==> src/rtl/emulib_ready_valid_eager_fork_if.sv <==
// Handshake bundle for the eager fork: one upstream ready/valid port fanned out to
// BRANCHES downstream ready/valid ports sharing a single payload.
interface emulib_ready_valid_eager_fork_if #(
    parameter int BRANCHES   = 2,
    parameter int DATA_WIDTH = 32
);
    logic                  i_valid;
    logic                  i_ready;
    logic [DATA_WIDTH-1:0] i_data;
    logic [BRANCHES-1:0]   i_mask;
    logic [BRANCHES-1:0]   o_valid;
    logic [BRANCHES-1:0]   o_ready;
    logic [DATA_WIDTH-1:0] o_data;

    // The fork itself: consumes upstream valid/payload and branch readies.
    modport master (
        input  i_valid, i_data, i_mask, o_ready,
        output i_ready, o_valid, o_data
    );

    // The environment around the fork: upstream producer plus branch consumers.
    modport slave (
        output i_valid, i_data, i_mask, o_ready,
        input  i_ready, o_valid, o_data
    );
endinterface

==> src/rtl/emulib_ready_valid_eager_fork.sv <==
// Eager ready/valid fork: each selected branch is offered the upstream transfer
// independently and the upstream is released once every selected branch has taken it.
module emulib_ready_valid_eager_fork #(
    parameter int BRANCHES   = 2,
    parameter int DATA_WIDTH = 32,
    parameter int CNT_WIDTH  = 16
) (
    input  logic                 clk,
    input  logic                 rstn,
    emulib_ready_valid_eager_fork_if.master bus,
    output logic                 o_busy,
    output logic [CNT_WIDTH-1:0] o_count
);

    logic [BRANCHES-1:0] done;
    logic [BRANCHES-1:0] valid_out;
    logic [BRANCHES-1:0] handshake;
    logic [BRANCHES-1:0] complete;
    logic                accept;

    // o_valid never looks at o_ready, so no ready-to-valid combinational path exists.
    assign valid_out = {BRANCHES{bus.i_valid}} & bus.i_mask & ~done;
    assign handshake = valid_out & bus.o_ready;
    assign complete  = done | ~bus.i_mask | handshake;
    assign accept    = bus.i_valid & bus.i_ready;

    assign bus.o_valid = valid_out;
    assign bus.i_ready = &complete;
    assign bus.o_data  = bus.i_data;
    assign o_busy      = |done;

    always_ff @(posedge clk or negedge rstn) begin
        if (!rstn) begin
            done    <= '0;
            o_count <= '0;
        end else if (accept) begin
            done    <= '0;
            o_count <= o_count + CNT_WIDTH'(1);
        end else begin
            // Remember branches that took the payload so they are not offered it twice.
            done <= done | handshake;
        end
    end

endmodule

==> src/flat_wrapper.sv <==
// flat-port wrapper written by rule: the top's interface ports become plain ports
module emulib_ready_valid_eager_fork_flat 
#(
    parameter int BRANCHES   = 2,
    parameter int DATA_WIDTH = 32,
    parameter int CNT_WIDTH  = 16
)
  (clk, rstn, o_busy, o_count, bus_i_valid, bus_i_data, bus_i_mask, bus_o_ready, bus_i_ready, bus_o_valid, bus_o_data);
  emulib_ready_valid_eager_fork_if #(.BRANCHES(BRANCHES), .DATA_WIDTH(DATA_WIDTH)) bus_i ();
  input  logic clk;
  input  logic rstn;
  output logic o_busy;
  output logic [CNT_WIDTH-1:0] o_count;
  input wire logic [$bits(bus_i.i_valid)-1:0] bus_i_valid;
  input wire logic [$bits(bus_i.i_data)-1:0] bus_i_data;
  input wire logic [$bits(bus_i.i_mask)-1:0] bus_i_mask;
  input wire logic [$bits(bus_i.o_ready)-1:0] bus_o_ready;
  output wire logic [$bits(bus_i.i_ready)-1:0] bus_i_ready;
  output wire logic [$bits(bus_i.o_valid)-1:0] bus_o_valid;
  output wire logic [$bits(bus_i.o_data)-1:0] bus_o_data;
  assign bus_i.i_valid = bus_i_valid;
  assign bus_i.i_data = bus_i_data;
  assign bus_i.i_mask = bus_i_mask;
  assign bus_i.o_ready = bus_o_ready;
  assign bus_i_ready = bus_i.i_ready;
  assign bus_o_valid = bus_i.o_valid;
  assign bus_o_data = bus_i.o_data;
  emulib_ready_valid_eager_fork #(.BRANCHES(BRANCHES), .DATA_WIDTH(DATA_WIDTH), .CNT_WIDTH(CNT_WIDTH)) u_core (.clk(clk), .rstn(rstn), .bus(bus_i), .o_busy(o_busy), .o_count(o_count));
endmodule
==> config.mk <==
export PLATFORM = asap7
export DESIGN_NAME = emulib_ready_valid_eager_fork_flat
export DESIGN_NICKNAME = d
export VERILOG_FILES = /design/src/rtl/emulib_ready_valid_eager_fork_if.sv /design/src/rtl/emulib_ready_valid_eager_fork.sv /design/src/flat_wrapper.sv
export SDC_FILE = /design/constraint.sdc
export NUM_CORES = 1
export LEC_CHECK = 0
export ABC_AREA = 1
export BUFFER_PORTS_ARGS = -buffer_cell BUFx2_ASAP7_75t_R
export CAP_MARGIN = 20
export CORE_MARGIN = 0.75
export CORE_UTILIZATION = 40
export CORNER = BC
export CTS_CLUSTER_SIZE = 28
export DETAILED_ROUTE_END_ITERATION = 6
export PLACE_DENSITY = 0.78
export SLEW_MARGIN = 30
export SYNTH_ARGS = -nofsm -noshare
export SYNTH_HDL_FRONTEND = slang
export SYNTH_SLANG_ARGS = --single-unit
==> constraint.sdc <==
# times in ps, capacitances in fF
create_clock -name clk -period 166 [get_ports clk]
set_clock_uncertainty 15 [all_clocks]
set_input_delay 33.2 -clock clk [delete_from_list [all_inputs] [get_ports clk]]
set_output_delay 33.2 -clock clk [all_outputs]
set_load 1 [all_outputs]
==> results of run 1 <==
routing by layer:
layer	share of wire	up-vias	GRT usage
M1	-	506	-
M2	0.35	628	0.115
M3	0.49	38	0.125
M4	0.094	64	0.0258
M5	0.062	14	0.0207
M6	0.0032	0	0.00718
M7	0	-	0
Yosys cell counts:
master	number
BUFx2	32
DFFASRHQNx1	18
INVx1	18
NAND2x1	16
NOR2x1	15
XOR2x2	10
AOI21x1	9
AND3x1	5
NAND2x2	3
NOR2x2	3
AO21x1	2
NAND3x1	2
NOR3x1	2
AND2x2	1
INVx2	1
NOR3x2	1
OAI21x1	1
TIEHIx1	1
where the power goes:
part / total [uW] / internal [uW] / switching [uW]
clock: 74.5 / 24.8 / 49.7
sequential: 243 / 204 / 38.7
combinational: 490 / 287 / 202
total: 807 / 516 / 291
per-stage QoR:
stage               hold slack, ps  power, uW  utilization  setup TNS (ps)  cell area, um^2
finish                       0.691        807        0.593            -392             25.7
global route                 0.970        839        0.593            -531             25.7
CTS                           1.54        784        0.574            -377             24.9
detailed placement            27.0        624        0.509            -171             22.1
global placement              26.5        619        0.509            -128             22.1
floorplan                     1.30        477            -            -177             18.8
sequential cells by signal (all words and copies together) (netlist names):
signal          cells
u_core.o_count     16
u_core.done         2
critical path: stages (launching register included):
cell	delay (ps)
DFFASRHQNx1	51
NAND2x2	9
AOI21x1	16
BUFx3	18
NOR3x2	16
NAND3x1	22
XOR2x2	27
layout make-up:
class                           instances  area, um^2
Inverter                               19       0.962
Tap cell                               48        1.40
Timing Repair Buffer                   80        7.09
Clock buffer                            3       0.219
Fill cell                             247        17.6
Tie cell                               18       0.787
Multi-Input combinational cell         70        8.47
Sequential cell                        18        6.82
worst paths after layout:
path                                 endpoint  slack (ps)  depth (start not counted)
min in group clk               u_core.done[1]          10                          4
min reg2reg                 u_core.o_count[9]          29                          1
max in group asynchronous   u_core.o_count[8]         122                          2
max reg2reg                u_core.o_count[15]         -24                          6
min                         u_core.o_count[2]         0.7                          2
max                        u_core.o_count[15]         -24                          6
repair_timing:
action                                  CTS  global route
pin swaps                                10            12
setup buffers                            19             7
endpoints found under the setup margin   30            34
gates cloned                              0             0
hold buffers                              1             0
gates resized for setup                  22            10
endpoints found under the hold margin    18             0
logic make-up after synthesis:
group,count (synthesis),share of synthesized area
other,1,0.00243
and+or+nand+nor,48,0.280
AOI/OAI and AO/OA,12,0.0744
buffers and inverters,51,0.176
xor gates and xnor gates,10,0.0889
DFF,18,0.378
==> impl_metrics.py, run 1 <==
metrics = {
    "outcome": {
        "status": "finished, violations left",
        "violations": "negative setup slack",
    },
    "global_routing": {
        "grt_usage": 0.0599,
        "grt_start_max_net_pins": 19,
        "grt_overflow": 0,
        "grt_pass1_wl_um": 518,
        "grt_pass1_vias": 1271,
    },
    "final_layout": {
        "nNetsFinal": 249,
        "area_delta_synth_final_pct": 42.8,
        "mostFrequentLayoutCells": "BUFx3, DFFASRHQNx1, TIEHIx1",
        "drive_above_1_share": 0.553,
        "n_antenna_cell": 0,
        "stdcell_count": 256,
        "final_common_cell": "BUFx3",
    },
    "setup_path": {
        "arrival_ps": 196,
        "cp-start-kind": "flop",
        "end_kind": "flop",
        "crit_type": "flop to flop",
        "cp-startpoint": "u_core.done[1]",
        "rr_startpoint": "u_core.done[1]",
        "crit_required_ps": 172,
        "worst-path-max-fanout": 6,
    },
    "synth": {
        "avgSynthCellArea_um2": 0.129,
        "syn_area_um2": 18.0,
        "seq_area_frac_synth": 0.378,
        "synth_area_leaders": "DFFASRHQNx1, BUFx2, XOR2x2, NAND2x1, NOR2x1",
        "synthCells": 140,
        "ys_types": 18,
        "synth_top_area_frac": 0.378,
        "synth_top_area_cell": "DFFASRHQNx1",
        "yosys_warnings": 1,
        "ys_ff_latch": 18,
    },
    "drt": {
        "initialDrtViolationCount": 11,
        "wl_m2_um": 107,
        "wl_m3_um": 150,
        "first_pass_iters": 2,
        "drc": 0,
        "wl_um": 308,
        "route.m4.wl_um": 29,
        "detail_route.wl_per_cell_um": 1.20,
        "routed_via_density": 4.88,
        "antenna_left": 0,
        "routed-via-count": 1250,
    },
    "flow_run": {
        "cap_violations": 0,
    },
    "floorplanning": {
        "dieArea_um2": 67.5,
        "die_h_um": 8.21,
        "fp.dieW_um": 8.21,
        "row_count": 24,
        "core_um2": 43.4,
        "start_util": 0.416,
        "pin_count": 91,
    },
    "timing": {
        "min_period_over_period": 1.14,
        "setup_ws_ps": -24.0,
        "worst_slew_pin_slew_ps": 59.6,
        "clock.fmax_mhz": 5260,
        "max_slew_margin": 0.814,
        "rsz0062_at_grt": "yes",
        "slew_violations": 0,
        "hold_viol": 0,
        "setup_viol": 25,
        "min_period_ps": 190,
    },
    "clocking": {
        "path_clk_slew_ps": 23,
        "htreeDepth": 1,
        "clock_sinks": 18,
        "tritoncts": "built",
        "root_buffer": "BUFx2",
        "clock_latency_ps": 34,
        "cts_made_buffers": 3,
        "clk_path_buf_depth": 2,
    },
    "pwr": {
        "power_density_nw_per_um2": 31400,
        "leakagePower_uw": 0.0152,
        "vdd_drop_max_v": 0.00676,
    },
    "min_path": {
        "hold_path_class": "input port to async pin",
    },
    "placed_design": {
        "dp_hpwl_um": 239,
        "globalplace.congestion": 0.490,
        "port-buffer-count": 26,
        "dp.cells": 226,
        "pre_cts_slack_ps": -16.8,
    },
}
(Power assumes the default switching activity.)
==> run 2: changes to the inputs <==
--- a/config.mk
+++ b/config.mk
@@ -9,12 +9,12 @@
 export BUFFER_PORTS_ARGS = -buffer_cell BUFx2_ASAP7_75t_R
 export CAP_MARGIN = 20
 export CORE_MARGIN = 0.75
-export CORE_UTILIZATION = 40
+export CORE_UTILIZATION = 48
 export CORNER = BC
 export CTS_CLUSTER_SIZE = 28
 export DETAILED_ROUTE_END_ITERATION = 6
-export PLACE_DENSITY = 0.78
-export SLEW_MARGIN = 30
+export MAX_ROUTING_LAYER = M5
+export PLACE_DENSITY = 0.87
 export SYNTH_ARGS = -nofsm -noshare
 export SYNTH_HDL_FRONTEND = slang
 export SYNTH_SLANG_ARGS = --single-unit
==> constraint.sdc (replaced) <==
# times in ps, capacitances in fF
create_clock -name clk -period 240 [get_ports clk]
set_clock_uncertainty 15 [all_clocks]
set_input_delay 48 -clock clk [delete_from_list [all_inputs] [get_ports clk]]
set_output_delay 48 -clock clk [all_outputs]
set_load 1 [all_outputs]
==> impl_metrics.py, run 2 (synthesis gave the netlist of run 1 again) <==
metrics = {
    "floorplanning": {
        "dieArea_um2": 58.2,
        "die_h_um": 7.63,
        "start_util": 0.498,
        "row_count": 22,
        "fp.dieW_um": 7.63,
        "pin_count": 91,
        "core_um2": 36.2,
    },
    "clocking": {
        "clk_path_buf_depth": 2,
        "root_buffer": "BUFx2",
        "cts_made_buffers": 3,
        "holdBufCountCts": 0,
        "clock_latency_ps": 34,
        "cts_resized": 0,
        "tritoncts": "built",
        "path_clk_slew_ps": 24,
        "cts_setup_buffers": 0,
        "clock_sinks": 18,
        "htreeDepth": 1,
    },
    "global_routing": {
        "grt_pass1_wl_um": 504,
        "grt_overflow": 0,
        "grt_start_max_net_pins": 19,
        "grt_pass1_vias": 1147,
        "grt_usage": 0.0889,
    },
    "final_layout": {
        "final_common_cell": "BUFx2",
        "final_area_um2": 20.0,
        "fin_util": 0.552,
        "largest_reg_flops": 16,
        "n_antenna_cell": 0,
        "largest_registers": "u_core.o_count x16, u_core.done x2",
        "nFillCells": 187,
        "multi_input_area_um2": 7.99,
        "area_delta_synth_final_pct": 11.0,
        "nNetsFinal": 195,
        "regArea_um2": 6.82,
        "regMostFlops": "u_core.o_count",
        "mostFrequentLayoutCells": "BUFx2, INVx1, DFFASRHQNx1, TIEHIx1, NAND2x1",
        "drive_above_1_share": 0.316,
    },
    "setup_path": {
        "arrival_ps": 162,
        "crit_required_ps": 177,
        "path_buf_inv": 1,
        "cp-start-kind": "flop",
        "critical_path.top_delay_family": "flip-flops",
        "rrSetupSlack_ps": 41,
        "crit_type": "flop to output port",
        "r2r_cells": 6,
        "slowest_stage": "DFFASRHQNx1",
        "rr_startpoint": "u_core.done[0]",
        "end_kind": "output port",
        "worst-path-max-fanout": 3,
        "worst_path_largest_cell_delay_ps": 59,
        "path_cells": "NAND2x2 > AOI21x1 > NOR2x2 > BUFx2",
        "r2r_end": "u_core.o_count[4]",
    },
    "drt": {
        "antenna_left": 0,
        "detail_route.wl_per_cell_um": 1.46,
        "wl_m2_um": 100,
        "initialDrtViolationCount": 19,
        "wl_um": 291,
        "wl_m3_um": 129,
        "routed_via_density": 5.43,
        "route.m4.wl_um": 39,
        "routed-via-count": 1081,
        "first_pass_iters": 2,
        "top_layer_used": "M5",
        "drc": 0,
    },
    "placed_design": {
        "pre_cts_slack_ps": 38.7,
        "globalplace.congestion": 0.586,
        "dp_hpwl_um": 245,
        "place_area_um2": 19.6,
        "port-buffer-count": 26,
    },
    "pwr": {
        "power.internal_uw": 271,
        "switching_share": 0.387,
        "p_comb_frac": 0.438,
        "leakagePower_uw": 0.00976,
        "switching_power_uw": 171,
        "seqPwrFrac": 0.396,
        "power_density_nw_per_um2": 22000,
        "vdd_drop_max_v": 0.00544,
        "clkPwrFrac": 0.166,
    },
    "flow_run": {
        "cap_violations": 0,
    },
    "timing": {
        "worst_slew_pin_slew_ps": 57.9,
        "setup_viol": 0,
        "min_period_ps": 225,
        "min_period_over_period": 0.938,
        "rsz0062_at_grt": "no",
        "clock.fmax_mhz": 4440,
        "tns_ps": 0,
        "setup_ws_ps": 14.9,
        "max_slew_margin": 0.819,
        "hold_viol": 0,
        "slew_violations": 0,
    },
    "outcome": {
        "status": "finished clean",
    },
    "min_path": {
        "hold_path_class": "input port to async pin",
    },
}
[run 2: power by group through the flow]
stage / clock network, uW / registers (uW) / logic (uW)
final: 73.3 / 175 / 193
after global routing: 77.2 / 177 / 204
after CTS: 72.8 / 175 / 195
after detailed placement: 0 / 178 / 194
after global placement: 0 / 177 / 191
after floorplan: 0 / 175 / 155
[run 2: worst register-to-register path, stage delays in order, from the launching register on]
cell         delay [ps]
DFFASRHQNx1          59
NAND2x2              12
AOI21x1              21
NOR2x2               17
NAND2x2              21
NOR2x1               16
XOR2x2               26
[run 2: metrics by stage]
stage / hold slack, ps / instances / total power [uW]
after floorplan: 16.1 / 157 / 330
after global placement: 28.9 / 195 / 368
after detailed placement: 28.9 / 195 / 372
after CTS: 3.66 / 199 / 443
after global routing: 1.99 / 199 / 458
final: 2.64 / 199 / 441
[run 2: how the worst max path moves through the flow]
stage / from / end / slack (ps) / depth (start not counted)
floorplan: u_core.done[0] / u_core.o_count[10] / 51 / 6
global placement: bus_i_mask[0] / u_core.o_count[10] / 41 / 7
detailed placement: bus_i_mask[0] / u_core.o_count[10] / 39 / 7
CTS: u_core.done[0] / bus_i_ready / 15 / 4
global route: u_core.done[0] / bus_i_ready / 10 / 4
finish: u_core.done[0] / bus_i_ready / 15 / 4
[run 2: cell type report]
| class | count | share of cell area |
|---|---|---|
| Multi-Input combinational cell | 70 | 0.399 |
| Sequential cell | 18 | 0.341 |
| Timing Repair Buffer | 26 | 0.0947 |
| Tap cell | 44 | 0.0641 |
| Inverter | 19 | 0.0422 |
| Tie cell | 18 | 0.0393 |
| Clock buffer | 4 | 0.0197 |
[run 2: metal layers]
metal  global-route usage  up-vias
M1                      -      400
M2                  0.130      540
M3                  0.130       71
M4                 0.0380       70
M5                 0.0387        0
M6                      -        0
M7                      -        -
==> run 3: changes to the inputs <==
--- a/config.mk
+++ b/config.mk
@@ -5,16 +5,15 @@
 export SDC_FILE = /design/constraint.sdc
 export NUM_CORES = 1
 export LEC_CHECK = 0
-export ABC_AREA = 1
 export BUFFER_PORTS_ARGS = -buffer_cell BUFx2_ASAP7_75t_R
 export CAP_MARGIN = 20
 export CORE_MARGIN = 0.75
-export CORE_UTILIZATION = 48
+export CORE_UTILIZATION = 46
 export CORNER = BC
 export CTS_CLUSTER_SIZE = 28
 export DETAILED_ROUTE_END_ITERATION = 6
 export MAX_ROUTING_LAYER = M5
-export PLACE_DENSITY = 0.87
+export PLACE_DENSITY = 0.86
 export SYNTH_ARGS = -nofsm -noshare
 export SYNTH_HDL_FRONTEND = slang
 export SYNTH_SLANG_ARGS = --single-unit
==> impl_metrics.py, run 3 <==
metrics = {
    "outcome": {
        "status": "finished clean",
    },
    "setup_path": {
        "worst-path-max-fanout": 16,
        "cp-start-kind": "flop",
        "r2r_end": "u_core.o_count[10]",
        "worst_path_largest_cell_delay_ps": 55,
        "rr_startpoint": "u_core.done[1]",
        "crit_required_ps": 247,
        "path_cells": "AND2x2 > AO221x1 > OR5x1 > XNOR2x2",
        "arrival_ps": 224,
        "path_buf_inv": 0,
        "r2r_cells": 4,
        "crit_type": "flop to flop",
        "critical_path.top_delay_family": "simple AND/OR/NAND/NOR gates",
        "rrSetupSlack_ps": 22,
        "end_kind": "flop",
        "slowest_stage": "DFFASRHQNx1",
    },
    "drt": {
        "detail_route.wl_per_cell_um": 1.55,
        "route.m4.wl_um": 38,
        "wl_m3_um": 122,
        "wl_um": 283,
        "antenna_left": 0,
        "routed_via_density": 5.52,
        "routed-via-count": 1004,
        "drc": 0,
        "wl_m2_um": 90,
        "initialDrtViolationCount": 27,
        "first_pass_iters": 3,
    },
    "clocking": {
        "path_clk_slew_ps": 23,
        "holdBufCountCts": 0,
        "htreeDepth": 1,
        "cts_resized": 0,
        "root_buffer": "BUFx2",
        "clk_path_buf_depth": 2,
        "clock_sinks": 18,
        "cts_made_buffers": 3,
        "tritoncts": "built",
        "clock_latency_ps": 34,
        "cts_setup_buffers": 0,
    },
    "synth": {
        "synth_common_cells": "BUFx2, INVx1, DFFASRHQNx1",
        "ys_async_sr_fraction": 1.00,
        "avgSynthCellArea_um2": 0.133,
        "ys_ff_latch": 18,
        "yosys_warnings": 1,
        "synthCells": 126,
        "seq_area_frac_synth": 0.408,
        "synth_top_area_frac": 0.408,
        "syn_area_um2": 16.7,
        "synth_area_leaders": "DFFASRHQNx1, BUFx2, XNOR2x2, INVx1, XNOR2x1",
        "ys_types": 22,
        "yosysMostFrequentCell": "BUFx2",
        "synth_top_area_cell": "DFFASRHQNx1",
        "synth_ff_type": "DFFASRHQNx1",
    },
    "placed_design": {
        "dp_hpwl_um": 233,
        "dp.cells": 178,
        "port-buffer-count": 26,
        "globalplace.congestion": 0.531,
    },
    "global_routing": {
        "grt_start_max_net_pins": 19,
        "grt_usage": 0.0841,
        "grt_overflow": 0,
        "grt_pass1_wl_um": 463,
        "grt_pass1_vias": 999,
    },
    "floorplanning": {
        "die_h_um": 7.53,
        "core_um2": 35.6,
        "fp.dieW_um": 7.53,
        "dieArea_um2": 56.7,
        "row_count": 22,
        "pin_count": 91,
        "start_util": 0.470,
    },
    "pwr": {
        "power_density_nw_per_um2": 24000,
        "vdd_drop_max_v": 0.00489,
        "leakagePower_uw": 0.00857,
        "p_total_uw": 436,
    },
    "timing": {
        "clock.fmax_mhz": 4590,
        "rsz0062_at_grt": "no",
        "tns_ps": 0,
        "min_period_ps": 218,
        "max_slew_margin": 0.749,
        "hold_viol": 0,
        "min_period_over_period": 0.907,
        "setup_viol": 0,
        "worst_slew_pin_slew_ps": 80.3,
        "slew_violations": 0,
        "hold_ws_ps": 3.43,
    },
    "final_layout": {
        "regArea_um2": 6.82,
        "nNetsFinal": 178,
        "n_antenna_cell": 0,
        "largest_reg_flops": 16,
        "area_delta_synth_final_pct": 8.55,
        "largest_registers": "u_core.o_count x16, u_core.done x2",
        "multi_input_area_um2": 6.01,
        "mostFrequentLayoutCells": "BUFx2, INVx1, DFFASRHQNx1, TIEHIx1, XNOR2x2",
        "final_common_cell": "BUFx2",
        "nFillCells": 181,
        "stdcell_count": 182,
        "regMostFlops": "u_core.o_count",
        "fin_util": 0.510,
        "drive_above_1_share": 0.355,
    },
    "flow_run": {
        "cap_violations": 0,
    },
    "min_path": {
        "hold_path_class": "input port to async pin",
    },
}
run 3: cell types whose count changed after synthesis, moves of 5 or more:
cell and change:
NOR2x1 -15, NAND2x1 -14, XOR2x2 -10, AOI21x1 -9, XNOR2x2 +9, OR4x1 +8, OR3x1 +7, XNOR2x1 +5
run 3: metrics by stage:
| step | instance area (um^2) | setup slack [ps] |
|---|---|---|
| after floorplan | 17.5 | 47.6 |
| after global placement | 17.8 | 23.6 |
| after detailed placement | 17.8 | 20.0 |
| after CTS | 18.2 | 22.7 |
| after global routing | 18.2 | 18.3 |
| final | 18.2 | 22.3 |
run 3: power by group:
group / leakage [uW] / switching (uW) / internal [uW] / total [uW]
registers: 0.00213 / 39.6 / 154 / 194
clock network: 0.000283 / 35.4 / 35.6 / 71.0
logic: 0.00616 / 74.3 / 97.1 / 171
total: 0.00857 / 149 / 287 / 436
run 3: worst max path at each step:
stage	to	cells after the start	from
floorplan	u_core.o_count[10]	4	u_core.o_count[0]
global placement	u_core.o_count[10]	5	bus_i_mask[1]
detailed placement	u_core.o_count[10]	5	bus_i_valid
CTS	u_core.o_count[10]	4	u_core.done[1]
global route	u_core.o_count[10]	4	u_core.done[1]
finish	u_core.o_count[10]	4	u_core.done[1]
run 3: routing by layer:
| metal | vias up | part of all wire | GRT usage |
|---|---|---|---|
| M3 | 52 | 0.43 | 0.119 |
| M2 | 513 | 0.32 | 0.113 |
| M5 | 0 | 0.11 | 0.0456 |
| M7 | - | 0 | - |
| M6 | 0 | 0 | - |
| M1 | 366 | - | - |
| M4 | 73 | 0.13 | 0.0446 |
run 3: kinds of logic (layout without fill, tap and decap cells):
kind of cell,after synthesis,count (layout),share of synthesized area
AOI/OAI and AO/OA,6,6,0.0418
xor gates and xnor gates,14,14,0.139
buffers and inverters,56,51,0.230
DFF,18,18,0.408
other,1,18,0.00262
and+or+nand+nor,31,31,0.179
run 3: area by class of cell:
type | count | share of cell area
sequential | 18 | 0.376
inverter | 20 | 0.0482
timing repair buffer | 27 | 0.109
tap | 44 | 0.0707
tie | 18 | 0.0434
clock buffer | 4 | 0.0217
multi-input combinational | 51 | 0.331
